`src/rtl/control_unit_param.sv`:
```
// Fetch/decode/execute control FSM for the multi-register CPU, with wait-state memory and vectored interrupts.
// Moore outputs; memory states stall on mem_ready, and interrupts are only taken at instruction boundaries or in HALT.
module control_unit_param #(
  parameter int NUM_REGS = 4,
  localparam int RSEL_W = $clog2(NUM_REGS),
  localparam int IR_W = 4 + 2 * RSEL_W
) (
  input  logic                Clk,
  input  logic                Reset,
  input  logic [IR_W-1:0]     IR,
  input  logic [3:0]          CCR_Result,
  input  logic                mem_ready,
  input  logic                IRQ,
  output logic                IR_Load,
  output logic                MAR_Load,
  output logic                PC_Load,
  output logic                PC_Inc,
  output logic                CCR_Load,
  output logic                EPC_Load,
  output logic [NUM_REGS-1:0] Reg_Load,
  output logic [RSEL_W-1:0]   Rd_Sel,
  output logic [RSEL_W-1:0]   Rs_Sel,
  output logic [2:0]          ALU_Sel,
  output logic [1:0]          Bus1_Sel,
  output logic [1:0]          Bus2_Sel,
  output logic                mem_req,
  output logic                write,
  output logic                IACK,
  output logic                Halted
);

  typedef enum logic [3:0] {
    S_FETCH0, S_FETCH1, S_FETCH2, S_DECODE,
    S_OP0, S_OP1, S_OP2, S_OP3,
    S_EX, S_HALT, S_INT
  } state_t;

  localparam logic [3:0] OP_LDI  = 4'h1;
  localparam logic [3:0] OP_LDD  = 4'h2;
  localparam logic [3:0] OP_STD  = 4'h3;
  localparam logic [3:0] OP_BFS  = 4'h4;
  localparam logic [3:0] OP_BFC  = 4'h5;
  localparam logic [3:0] OP_BRA  = 4'h6;
  localparam logic [3:0] OP_MISC = 4'h7;

  state_t state, state_nxt, fetch_or_int;
  logic   int_en, int_en_nxt;

  logic [3:0]          opcode;
  logic [RSEL_W-1:0]   rd, rs;
  logic [NUM_REGS-1:0] rd_onehot;
  logic                flag, taken, uses_operand;

  assign opcode    = IR[IR_W-1 -: 4];
  assign rd        = IR[2*RSEL_W-1 -: RSEL_W];
  assign rs        = IR[RSEL_W-1:0];
  assign rd_onehot = NUM_REGS'(1) << rd;

  assign flag  = CCR_Result[rs[1:0]];
  assign taken = (opcode == OP_BRA) || (opcode == OP_BFS && flag) || (opcode == OP_BFC && !flag);
  assign uses_operand = (opcode >= OP_LDI) && (opcode <= OP_BRA);

  // Every instruction boundary funnels through here so a pending interrupt is never missed.
  assign fetch_or_int = (IRQ && int_en) ? S_INT : S_FETCH0;

  always_ff @(posedge Clk or posedge Reset) begin
    if (Reset) begin
      state  <= S_FETCH0;
      int_en <= 1'b0;
    end else begin
      state  <= state_nxt;
      int_en <= int_en_nxt;
    end
  end

  always_comb begin
    state_nxt  = state;
    int_en_nxt = int_en;
    IR_Load    = 1'b0;
    MAR_Load   = 1'b0;
    PC_Load    = 1'b0;
    PC_Inc     = 1'b0;
    CCR_Load   = 1'b0;
    EPC_Load   = 1'b0;
    Reg_Load   = '0;
    Rd_Sel     = '0;
    Rs_Sel     = '0;
    ALU_Sel    = 3'd0;
    Bus1_Sel   = 2'd0;
    Bus2_Sel   = 2'd0;
    mem_req    = 1'b0;
    write      = 1'b0;
    IACK       = 1'b0;
    Halted     = 1'b0;

    // Gating on Reset keeps every output quiet, including mid-access, without waiting for a clock.
    if (!Reset) begin
      Rd_Sel = rd;
      Rs_Sel = rs;
      case (state)
        S_FETCH0: begin
          MAR_Load  = 1'b1;
          Bus2_Sel  = 2'd1;
          state_nxt = S_FETCH1;
        end
        S_FETCH1: begin
          mem_req = 1'b1;
          if (mem_ready) begin
            PC_Inc    = 1'b1;
            state_nxt = S_FETCH2;
          end
        end
        S_FETCH2: begin
          Bus2_Sel  = 2'd2;
          IR_Load   = 1'b1;
          state_nxt = S_DECODE;
        end
        S_DECODE: state_nxt = uses_operand ? S_OP0 : S_EX;
        S_OP0: begin
          MAR_Load  = 1'b1;
          Bus2_Sel  = 2'd1;
          state_nxt = S_OP1;
        end
        S_OP1: begin
          mem_req = 1'b1;
          if (mem_ready) begin
            PC_Inc    = 1'b1;
            state_nxt = S_OP2;
          end
        end
        S_OP2: begin
          Bus2_Sel = 2'd2;
          if (opcode == OP_LDI) begin
            Reg_Load  = rd_onehot;
            state_nxt = fetch_or_int;
          end else if (opcode == OP_LDD || opcode == OP_STD) begin
            MAR_Load  = 1'b1;
            state_nxt = S_OP3;
          end else begin
            PC_Load   = taken;
            state_nxt = fetch_or_int;
          end
        end
        S_OP3: begin
          mem_req = 1'b1;
          if (opcode == OP_STD) begin
            write    = 1'b1;
            Bus1_Sel = 2'd1;
          end else begin
            Bus2_Sel = 2'd2;
          end
          if (mem_ready) begin
            if (opcode == OP_LDD) Reg_Load = rd_onehot;
            state_nxt = fetch_or_int;
          end
        end
        S_EX: begin
          state_nxt = fetch_or_int;
          if (opcode[3]) begin
            Bus1_Sel = 2'd1;
            ALU_Sel  = opcode[2:0];
            CCR_Load = 1'b1;
            if (opcode[2:0] != 3'd7) Reg_Load = rd_onehot;
          end else if (opcode == OP_MISC) begin
            if (rs == RSEL_W'(0)) begin
              state_nxt = S_HALT;
            end else if (rs == RSEL_W'(1)) begin
              Bus1_Sel   = 2'd3;
              Bus2_Sel   = 2'd1;
              PC_Load    = 1'b1;
              int_en_nxt = 1'b1;
            end else if (rs == RSEL_W'(2)) begin
              int_en_nxt = 1'b1;
            end else if (rs == RSEL_W'(3)) begin
              int_en_nxt = 1'b0;
            end
          end
        end
        S_HALT: begin
          Halted = 1'b1;
          if (IRQ && int_en) state_nxt = S_INT;
        end
        S_INT: begin
          EPC_Load   = 1'b1;
          Bus2_Sel   = 2'd3;
          PC_Load    = 1'b1;
          IACK       = 1'b1;
          int_en_nxt = 1'b0;
          state_nxt  = S_FETCH0;
        end
        default: state_nxt = S_FETCH0;
      endcase
    end
  end

endmodule

```
`config.mk`:
```
export PLATFORM = asap7
export DESIGN_NAME = control_unit_param
export DESIGN_NICKNAME = d
export VERILOG_FILES = /design/src/rtl/control_unit_param.sv
export SDC_FILE = /design/constraint.sdc
export NUM_CORES = 1
export LEC_CHECK = 0
export BUFFER_PORTS_ARGS = -buffer_cell BUFx4_ASAP7_75t_R
export CAP_MARGIN = 20
export CORE_MARGIN = 1
export CORE_UTILIZATION = 50
export CORNER = TC
export CTS_CLUSTER_DIAMETER = 10
export CTS_CLUSTER_SIZE = 28
export DETAILED_ROUTE_END_ITERATION = 16
export GPL_TIMING_DRIVEN = 0
export PLACE_DENSITY_LB_ADDON = 0.08
export SLEW_MARGIN = 20
export SYNTH_ARGS = -nofsm -noshare
export SYNTH_HDL_FRONTEND = slang
export SYNTH_SLANG_ARGS = --single-unit
```
`constraint.sdc`:
```
# times in ps, capacitances in fF
create_clock -name Clk -period 340 [get_ports Clk]
set_clock_uncertainty 15 [all_clocks]
set_input_delay 68 -clock Clk [delete_from_list [all_inputs] [get_ports Clk]]
set_output_delay 68 -clock Clk [all_outputs]
set_load 5 [all_outputs]
```
`asap7_excerpts/config.mk`:
```
# Some lines of asap7/config.mk
# A value set with ?= is a default, which the design's own settings replace.
export DONT_USE_CELLS          = *x1p*_ASAP7* *xp*_ASAP7*
export DONT_USE_CELLS          += SDF* ICG*
export PLACE_DENSITY ?= 0.60
export MIN_ROUTING_LAYER       ?= M2
export MIN_CLK_ROUTING_LAYER   ?= M4
export MAX_ROUTING_LAYER       ?= M7
```
`asap7_excerpts/tech.lef`:
```
# Some lines of asap7/lef/asap7_tech_1x_201209.lef
LAYER M1
  TYPE ROUTING ;
  DIRECTION VERTICAL ;
  PITCH 0.036 ;
  WIDTH 0.018 ;
END M1
LAYER M2
  TYPE ROUTING ;
  DIRECTION HORIZONTAL ;
  WIDTH 0.018 ;
  PITCH 0.045 0.036 ;
END M2
LAYER M3
  TYPE ROUTING ;
  DIRECTION VERTICAL ;
  PITCH 0.036 ;
  WIDTH 0.018 ;
END M3
LAYER M4
  TYPE ROUTING ;
  DIRECTION HORIZONTAL ;
  PITCH 0.048 ;
  WIDTH 0.024 ;
END M4
LAYER M5
  TYPE ROUTING ;
  DIRECTION VERTICAL ;
  PITCH 0.048 ;
  WIDTH 0.024 ;
END M5
LAYER M6
  TYPE ROUTING ;
  DIRECTION HORIZONTAL ;
  PITCH 0.064 ;
  WIDTH 0.032 ;
END M6
LAYER M7
  TYPE ROUTING ;
  DIRECTION VERTICAL ;
  PITCH 0.064 ;
  WIDTH 0.032 ;
  TYPE ROUTING ;
  DIRECTION VERTICAL ;
END M7
# Some lines of asap7/lef/asap7sc7p5t_28_R_1x_220121a.lef
SITE asap7sc7p5t
  CLASS CORE ;
  SIZE 0.054 BY 0.270 ;
END asap7sc7p5t
```
`asap7_excerpts/setRC.tcl`:
```
# Some lines of asap7/setRC.tcl
# Resistance in kohm and capacitance in fF, per um of wire. Final timing uses extracted values instead.
set_layer_rc -layer M2 -resistance 4.62311E-02 -capacitance 1.84542E-01
set_layer_rc -layer M3 -resistance 3.63251E-02 -capacitance 1.53955E-01
set_layer_rc -layer M4 -resistance 2.03083E-02 -capacitance 1.89434E-01
set_layer_rc -layer M5 -resistance 1.93005E-02 -capacitance 1.71593E-01
set_layer_rc -layer M6 -resistance 1.18619E-02 -capacitance 1.76146E-01
set_layer_rc -layer M7 -resistance 1.25311E-02 -capacitance 1.47030E-01
set_wire_rc -signal -resistance 3.23151E-02 -capacitance 1.73323E-01
set_wire_rc -clock -resistance 5.13971E-02 -capacitance 1.44549E-01
```
`asap7_excerpts/cells.lib`:
```
/* Parts of the Liberty data used for synthesis and timing (excerpt, values as in the source). It
   holds, for a selection of cell families, the type with the most instances after synthesis of the
   first run. Some cells of the worst setup path after synthesis of the first run are included. Some
   of that path's arcs have their delay table, in full. The other tables are samples, cut to their
   first index points. All files have the units and conditions of the first. Other cells, attributes
   and tables are omitted. */
/* asap7/lib/NLDM/asap7sc7p5t_INVBUF_RVT_TT_nldm_220122.lib.gz */
library (asap7sc7p5t_INVBUF_RVT_TT_nldm_211120) {
  delay_model : table_lookup;
  capacitive_load_unit (1,ff);
  leakage_power_unit : "1pW";
  time_unit : "1ps";
  voltage_unit : "1V";
  nom_temperature : 25;
  nom_voltage : 0.7;
  operating_conditions (PVT_0P7V_25C) {
    process : 1;
    temperature : 25;
    voltage : 0.7;
  }
  cell (INVx1_ASAP7_75t_R) {
    area : 0.04374;
    leakage_power () {
      value : 51.1588;
    }
    pin (Y) {
      direction : output;
      function : "!A";
    }
    pin (A) {
      direction : input;
      capacitance : 0.619928;
    }
  }
}
/* asap7/lib/NLDM/asap7sc7p5t_OA_RVT_TT_nldm_211120.lib.gz */
library (asap7sc7p5t_OA_RVT_TT_nldm_211120) {
  cell (OA211x2_ASAP7_75t_R) {
    area : 0.11664;
    leakage_power () {
      value : 158.446;
    }
    pin (Y) {
      direction : output;
      function : "(A1 * B * C) + (A2 * B * C)";
    }
    pin (A1) {
      direction : input;
      capacitance : 0.488092;
    }
    pin (A2) {
      direction : input;
      capacitance : 0.516908;
    }
    pin (B) {
      direction : input;
      capacitance : 0.393812;
    }
    pin (C) {
      direction : input;
      capacitance : 0.404454;
    }
  }
}
/* asap7/lib/NLDM/asap7sc7p5t_SIMPLE_RVT_TT_nldm_211120.lib.gz */
library (asap7sc7p5t_SIMPLE_RVT_TT_nldm_211120) {
  lu_table_template (delay_template_7x7_x1) {
    variable_1 : input_net_transition;
    variable_2 : total_output_net_capacitance;
  }
  power_lut_template (power_template_7x7_x1) {
    variable_1 : input_transition_time;
    variable_2 : total_output_net_capacitance;
  }
  cell (AND2x2_ASAP7_75t_R) {
    area : 0.08748;
    leakage_power () {
      value : 149.786;
    }
    pin (Y) {
      direction : output;
      function : "(A * B)";
      internal_power () {
        related_pin : "B";
        rise_power (power_template_7x7_x1) {
          index_1 ("5, 10");
          index_2 ("1.44, 2.88, 5.76");
          values ( \
            "0.175097, 0.183024, 0.191141", \
            "0.171715, 0.179555, 0.187858" \
          );
        }
      }
    }
    pin (A) {
      direction : input;
      capacitance : 0.483326;
    }
    pin (B) {
      direction : input;
      capacitance : 0.526322;
    }
  }
  cell (AND3x2_ASAP7_75t_R) {
    area : 0.10206;
    pin (Y) {
      direction : output;
      function : "(A * B * C)";
      timing () {
        related_pin : "C";
        timing_sense : positive_unate;
        timing_type : combinational;
        cell_rise (delay_template_7x7_x1) {
          index_1 ("5, 10, 20, 40, 80, 160, 320");
          index_2 ("1.44, 2.88, 5.76, 11.52, 23.04, 46.08, 92.16");
          values ( \
            "28.4728, 32.6831, 39.7317, 52.047, 75.2912, 121.055, 212.298", \
            "29.4697, 33.7003, 40.7189, 53.0477, 76.2964, 122.062, 213.306", \
            "31.2282, 35.4503, 42.4822, 54.8021, 78.0484, 123.815, 215.06", \
            "34.4081, 38.6783, 45.7225, 58.0722, 81.328, 127.091, 218.334", \
            "39.4322, 43.8043, 50.9881, 63.4838, 86.8815, 132.658, 223.892", \
            "46.8616, 51.4151, 58.7576, 71.4573, 94.9585, 140.929, 232.218", \
            "57.3163, 62.2785, 70.1061, 83.1263, 106.639, 152.69, 244.015" \
          );
        }
      }
    }
    pin (A) {
      direction : input;
      capacitance : 0.590458;
    }
    pin (B) {
      direction : input;
      capacitance : 0.550805;
    }
    pin (C) {
      direction : input;
      capacitance : 0.584114;
    }
  }
  cell (NAND2x1_ASAP7_75t_R) {
    area : 0.08748;
    leakage_power () {
      value : 91.2355;
    }
    pin (Y) {
      direction : output;
      function : "(!A) + (!B)";
    }
    pin (A) {
      direction : input;
      capacitance : 0.990183;
    }
    pin (B) {
      direction : input;
      capacitance : 0.990331;
    }
  }
  cell (OR3x1_ASAP7_75t_R) {
    area : 0.08748;
    leakage_power () {
      value : 98.7865;
    }
    pin (Y) {
      direction : output;
      function : "(A) + (B) + (C)";
      timing () {
        related_pin : "A";
        timing_sense : positive_unate;
        timing_type : combinational;
        cell_rise (delay_template_7x7_x1) {
          index_1 ("5, 10, 20, 40, 80, 160, 320");
          index_2 ("0.72, 1.44, 2.88, 5.76, 11.52, 23.04, 46.08");
          values ( \
            "13.3047, 16.365, 22.1807, 33.5956, 56.3046, 101.675, 192.344", \
            "14.9804, 18.0349, 23.8598, 35.2833, 57.9969, 103.357, 194.047", \
            "17.8554, 20.9173, 26.7486, 38.197, 60.9365, 106.299, 196.993", \
            "21.6362, 24.7738, 30.6284, 42.1631, 64.8974, 110.296, 200.987", \
            "26.5362, 29.7214, 35.622, 47.1563, 70.0669, 115.451, 206.155", \
            "32.7495, 36.1018, 42.0518, 53.5009, 76.3459, 121.852, 212.85", \
            "39.4432, 43.2953, 49.5579, 60.8709, 83.8081, 128.835, 219.782" \
          );
        }
      }
      internal_power () {
        related_pin : "C";
        rise_power (power_template_7x7_x1) {
          index_1 ("5, 10");
          index_2 ("0.72, 1.44, 2.88");
          values ( \
            "0.0965984, 0.10064, 0.104127", \
            "0.0930368, 0.0970033, 0.101123" \
          );
        }
      }
    }
    pin (A) {
      direction : input;
      capacitance : 0.591509;
    }
    pin (B) {
      direction : input;
      capacitance : 0.553062;
    }
    pin (C) {
      direction : input;
      capacitance : 0.553348;
    }
  }
}
```
# Use of the excerpt's cells after synthesis of the first run
# cell_type count total_area_um2
set synth_cell_usage {}
lappend synth_cell_usage {INVx1 15 0.656}
lappend synth_cell_usage {AND2x2 14 1.225}
lappend synth_cell_usage {OR3x1 12 1.050}
lappend synth_cell_usage {NAND2x1 9 0.787}
lappend synth_cell_usage {OA211x2 8 0.933}
lappend synth_cell_usage {AND3x2 1 0.102}
lappend synth_cell_usage {{other types (23)} 78 9.200}
lappend synth_cell_usage {{all cells} 137 13.953}

# Cell delays on the worst setup path before layout of the first run
# No wires, ideal clock.
dict set report synth_launch {
  kind {input port to output port}
  input_arrival_ps 68.0
}
# cell_type arc edges input_transition_ps fanout output_load_fF cell_delay_ps t_out_ps
set synth_arcs {}
lappend synth_arcs {BUFx3 {A -> Y} {fall -> fall} 0.0 10 8.65 24.3 92.3}
lappend synth_arcs {INVx1 {A -> Y} {fall -> rise} 23.8 6 3.28 24.1 116.3}
lappend synth_arcs {AND2x2 {B -> Y} {rise -> rise} 33.3 2 5.58 37.1 153.4}
lappend synth_arcs {AND3x2 {C -> Y} {rise -> rise} 29.7 2 5.59 43.6 197.0}
lappend synth_arcs {OR3x1 {A -> Y} {rise -> rise} 32.5 1 5.00 37.6 234.7}
dict set report synth_capture {
  arrival_time_ps 234.7
  required_time_ps 257.0
  setup_slack_ps 22.3
}

==> flow_summary.yaml, run 1 <==
outcome:
  status: "complete, but fails checks"
  violations: "negative setup slack"
yosys:
  synth_seq_area_share: 0.1358
  synth.distinct_cells: 29
  yosys-top-cells-count: "15 x INVx1, 14 x AND2x2, 12 x OR3x1, 9 x AND4x1, 9 x NAND2x1"
  ys_warn_count: 1
  syn_inst: 137
  ys_seq_elements: 5
  yosysMostFrequentCell: "INVx1"
  synth_area_um2: 13.95
  synth_ff_type: "DFFASRHQNx1"
  async_flop_share: 1.000
  synth_top_area_frac: 0.1358
  syn_area_per_cell_um2: 0.1018
  yosysTopAreaCell: "DFFASRHQNx1"
  synth.area.top_cells: "DFFASRHQNx1 14%, AND2x2 8.8%, OR3x1 7.5%, OA211x2 6.7%, AND4x1 6.6%"
grt:
  grt_use_total: 0.08853
  grt_pass1_wl_um: 609
  grt_max_degree: 15
  grt_overflow: 0
  grt_pass1_vias: 1442
worst_setup_path:
  critPathSlowestCell: "DFFASRHQNx1"
  cp_max_fo: 4
  cp.arrival_ps: 278
  cpMostUsedCell: "AND2x4"
  crit_buf_inv: 1
  crit_chain: "AND2x4 > AND2x4 > AND5x2 > OA211x2 > OR3x1 > BUFx6f"
  path_delay_family: "simple AND/OR/NAND/NOR gates"
  required_ps: 257
  crit_type: "reg2out"
  worstSetupEndpointType: "output port"
  startpoint_type: "flip-flop"
  slowest_delay_ps: 77
sta:
  relSlewSlack: 0.8325
  fin_setup_tns_ps: -98.85
  tightestPinTransition_ps: 53.59
  setup_viol: 8
  finalHoldViolCount: 0
  fmax_mhz: 2774
  whs_ps: 40.77
  drv_slew: 0
  rsz0062_at_grt: "true"
  period_share: 1.060
  worst_slack_ps: -20.55
  fin_crit_ps: 360.6
die:
  die-area_um2: 53.03
  row_count: 19
  die_w_um: 7.282
  ios: 41
  core_area_um2: 26.87
  start_util: 0.5193
  die_y_um: 7.282
cells_and_area:
  diodes: 0
  layout-drive-gt1-share: 0.5508
  nFillCells: 159
  nets: 204
  instances_no_fill: 225
  syn2layout_area_growth_pct: 48.17
  fin_util: 0.7694
route:
  totalWireLength_um: 369
  ant_nets: 0
  drc: 0
  drtIter0Drc: 8
  wl_m4_um: 41
  dr.pass1.iters: 3
  avgRoutedWirePerCell_um: 1.640
  viasPerCell: 6.436
  m3_length_um: 186
  via_count: 1448
  m2_length_um: 125
clocking:
  root_buffer: "BUFx2"
  htree_levels: 1
  cts.sinks: 5
  cts_hold_buf: 0
  path_clk_slew_ps: 13
  cts_buffer_depth: 2
  clk_latency_ps: 36
  cts_tree: "built"
  cts_buffers: 3
flow_run:
  cap_violations: 0
place:
  preCtsSetupSlack_ps: 6.219
  dp_cells: 213
  globalplace.congestion: 0.5650
  dp.final_hpwl_um: 284.7
  port_buffers: 34
power:
  p_leak_nw: 21.70
  vdd_drop_max_uv: 7413
  p_per_area_nw_per_um2: 13130
min_path:
  min-delay-path-class: "in2reg"
## layout by cell type, fill, tap and decap left out, drive strengths merged
master	Yosys	final
BUF	13	59
AOI22	2	2
XOR2	1	1
AO221	1	1
OA21	8	8
NAND3	1	1
NAND2	9	9
OR3	12	12
INV	16	16
OAI21	1	1
OR4	3	3
TIEHI	1	5
AO32	2	2
NOR2	6	6
AO21	6	6
AND2	16	16
AOI21	3	3
DFFASRHQN	5	5
OA211	8	8
OR2	2	2
AND4	9	9
AND5	3	3
AND3	9	9
## final timing paths
check                                      from              endpoint  slack, ps  depth (start not counted)
setup / recovery           state[3]$_DFFE_PP0P_               PC_Load        -21                          6
hold / removal                            Reset  state[0]$_DFFE_PP0P_         41                          2
setup reg to reg           state[1]$_DFFE_PP0P_  state[0]$_DFFE_PP0P_         66                          6
hold reg to reg              int_en$_DFFE_PP0P_    int_en$_DFFE_PP0P_         65                          2
max in group asynchronous                 Reset  state[2]$_DFFE_PP0P_        210                          3
min in group asynchronous                 Reset    int_en$_DFFE_PP0P_         75                          3
## metal layers
metal  up-vias  GRT usage  share of wire
M5           0    0.01910          0.041
M1         577          -              -
M2         744     0.1869           0.34
M7           -          0              0
M6           0          0              0
M4          25    0.03818           0.11
M3         102     0.1856           0.50
## where the power goes
part | internal, mW | total (mW) | switching [mW]
sequential | 0.0299 | 0.0386 | 0.00861
combinational | 0.104 | 0.214 | 0.109
clock | 0.0118 | 0.0192 | 0.00744
## worst reg2reg max path: stages (launching register included)
cell,delay [ps]
DFFASRHQNx1,64
BUFx3,27
BUFx2,33
AND4x1,40
AO221x1,43
AOI21x1,18
AOI22x1,16
## flip-flops by register name, summed over array words and instances, names as in the netlist
signal / count
int_en: 1
state: 4
## metrics by stage
| step | power, mW | cell area [µm²] |
|---|---|---|
| finish | 0.2715 | 20.67 |
| global route | 0.2803 | 20.67 |
| floorplan | 0.1838 | 14.13 |
| CTS | 0.2647 | 20.24 |
| global placement | 0.2181 | 18.71 |
| detailed placement | 0.2188 | 18.71 |
## cell families after synthesis
kind of cell              after synthesis  synth area share
AOI/OAI and AO/OA                      31            0.2456
xor gates and xnor gates                1           0.01149
other                                   1          0.003135
DFF                                     5            0.1358
and+or+nand+nor                        70            0.4723
buffers and inverters                  29            0.1317
## area by class of cell
class                           instances  area [µm²]  share of cell area
Buffer                                 12       1.108             0.05360
Multi-Input combinational cell        102       10.73              0.5190
Inverter                               16      0.7436             0.03597
Tap cell                               38       1.108             0.05360
Tie cell                                5      0.2187             0.01058
Sequential cell                         5       1.895             0.09168
Timing Repair Buffer                   43       4.578              0.2214
Clock buffer                            4      0.2916             0.01410
## timing repair
action,CTS,global route
endpoints found under the setup margin,13,13
endpoints found under the hold margin,0,0
pin swaps,9,2
setup buffers,9,0
gates resized for setup,18,8
Note: power is estimated with default switching activity, not from simulation.
==> inputs of run 2 (changes only) <==
--- a/config.mk
+++ b/config.mk
@@ -7,11 +7,10 @@
 export LEC_CHECK = 0
 export BUFFER_PORTS_ARGS = -buffer_cell BUFx4_ASAP7_75t_R
 export CAP_MARGIN = 20
-export CORE_MARGIN = 1
+export CORE_MARGIN = 2.5
 export CORE_UTILIZATION = 50
 export CORNER = TC
 export CTS_CLUSTER_DIAMETER = 10
-export CTS_CLUSTER_SIZE = 28
 export DETAILED_ROUTE_END_ITERATION = 16
 export GPL_TIMING_DRIVEN = 0
 export PLACE_DENSITY_LB_ADDON = 0.08
==> run 2 against run 1 <==
  * The flow still finishes with violations (negative setup slack)
  * Critical path depth increased by 1
  * Via count up 4.7%
  * Register-to-register slack worse by 3 ps
  * Worst setup slack got worse by 0.56 ps
  * Utilization grew 6.7 points
  * Sequential power fell by 5.7%
  * Clock power increased by 4%
  * Combinational power is 7% higher
  * Final area rose by 3.0%
  * Wire length grew 27%
  * Maximum frequency decreased by 0.15%
  * Critical endpoint is now Reg_Load[3]
  * Largest power group unchanged
==> flow_summary.yaml, run 2 (synthesized netlist as in run 1, its figures left out) <==
cells_and_area:
  largest_reg_flops: 4
  final_common_cell: "BUFx4"
  fin_area_um2: 21.29
  nets: 207
  multiInputGateArea_um2: 11.01
  diodes: 0
  layout-drive-gt1-share: 0.5632
  syn2layout_area_growth_pct: 52.56
  regArea_um2: 1.895
  largest_registers: "state x4, int_en x1"
  largest-register: "state"
  layout_common_cells: "23 x BUFx4, 16 x BUFx3, 14 x INVx1, 12 x OR3x1, 11 x AND2x2"
  nFillCells: 127
worst_setup_path:
  worstSetupEndpointType: "output port"
  cp.arrival_ps: 278
  crit_buf_inv: 3
  startpoint_type: "flip-flop"
  critPathSlowestCell: "DFFASRHQNx1"
  rr_startpoint: "state[1]$_DFFE_PP0P_"
  path_delay_family: "compound AO/OA/AOI/OAI gates"
  crit_chain: "BUFx6f > BUFx3 > AND3x4 > AO32x1 > OA21x2 > AND2x2 > BUFx6f"
  regToRegSetupSlack_ps: 63
  cpMostUsedCell: "BUFx6f"
  required_ps: 257
  cp_max_fo: 5
  timing.rr.end: "state[0]$_DFFE_PP0P_"
  slowest_delay_ps: 60
  crit_type: "reg2out"
  r2r_cells: 6
clocking:
  cts_buffer_depth: 2
  cts_tree: "built"
  htree_levels: 1
  path_clk_slew_ps: 15
  cts_buffers: 3
  clk_latency_ps: 38
  cts_hold_buf: 0
  root_buffer: "BUFx2"
  cts.sinks: 5
power:
  p_per_area_nw_per_um2: 13460
  p_leak_nw: 22.92
  vdd_drop_max_uv: 8046
  power_mw: 0.2865
sta:
  drv_slew: 0
  fin_crit_ps: 361.1
  period_share: 1.062
  rsz0062_at_grt: "true"
  fmax_mhz: 2769
  setup_viol: 7
  tightestPinTransition_ps: 55.84
  relSlewSlack: 0.8255
  worst_slack_ps: -21.11
  finalHoldViolCount: 0
min_path:
  hold_path_depth: 2
  min-delay-path-class: "in2reg"
  hold_path_end: "state[0]$_DFFE_PP0P_"
  worstHoldStart: "Reset"
route:
  via_count: 1516
  dr.pass1.iters: 2
  drc: 0
  drtIter0Drc: 52
  avgRoutedWirePerCell_um: 2.071
  totalWireLength_um: 468
  viasPerCell: 6.708
  ant_nets: 0
die:
  ios: 41
  die_w_um: 10.28
  row_count: 18
  die-area_um2: 105.7
  start_util: 0.5481
  core_area_um2: 25.46
  die_y_um: 10.28
place:
  dp.final_hpwl_um: 346
  globalplace.congestion: 0.5337
  port_buffers: 34
  place_area_um2: 18.65
outcome:
  status: "complete, but fails checks"
  violations: "negative setup slack"
grt:
  grt_overflow: 0
  grt_pass1_vias: 1357
  grt_use_total: 0.04999
  grt_max_degree: 15
  grt_pass1_wl_um: 693
flow_run:
  cap_violations: 0
==> run 2: metal layers <==
layer  routed length [µm]  track usage
M2                    154       0.1046
M3                    211      0.08503
M4                     76      0.03331
M5                     26      0.02356
M6                      0            0
M7                      0            0
==> run 2: area by class of cell <==
class,instances,share of cell area
Clock buffer,4,0.01370
Tap cell,36,0.04932
Sequential cell,5,0.08904
Multi-Input combinational cell,102,0.5171
Inverter,16,0.03493
Buffer,12,0.05479
Tie cell,5,0.01027
Timing Repair Buffer,46,0.2308
==> run 2: power by group <==
group          leakage (nW)  switching (mW)  total (mW)  internal (mW)
registers             0.889         0.00654      0.0364         0.0299
clock network         0.273         0.00821      0.0200         0.0118
logic                  21.8           0.118       0.230          0.112
total                  22.9           0.133       0.287          0.154
==> run 2: worst max path at each step <==
stage | startpoint | end | slack (ps) | depth (start not counted)
after floorplan | Reset | Bus1_Sel[0] | 22 | 5
after global placement | state[3]$_DFFE_PP0P_ | Reg_Load[0] | 5 | 6
after detailed placement | state[3]$_DFFE_PP0P_ | Reg_Load[2] | 3 | 6
after CTS | state[3]$_DFFE_PP0P_ | IACK | -24 | 6
after global routing | state[2]$_DFFE_PP0P_ | Reg_Load[3] | -27 | 6
final | state[3]$_DFFE_PP0P_ | Reg_Load[3] | -21 | 7
==> run 2: per-stage QoR <==
stage / hold slack (ps) / utilization / cells / worst slack [ps] / setup TNS, ps
final: 39.42 / 0.8362 / 226 / -21.11 / -114.4
after global routing: 38.53 / 0.8362 / 226 / -26.94 / -160.5
after CTS: 38.73 / 0.7887 / 219 / -23.62 / -153.6
after detailed placement: 59.25 / 0.7325 / 211 / 3.060 / 0
after global placement: 58.49 / 0.7325 / 211 / 4.815 / 0
after floorplan: 56.13 / - / 141 / 22.33 / 0
==> run 2: timing repair <==
item / in CTS / in global routing
setup endpoints to repair: 13 / 14
setup buffers: 5 / 7
pin swaps: 8 / 10
gates resized for setup: 23 / 10
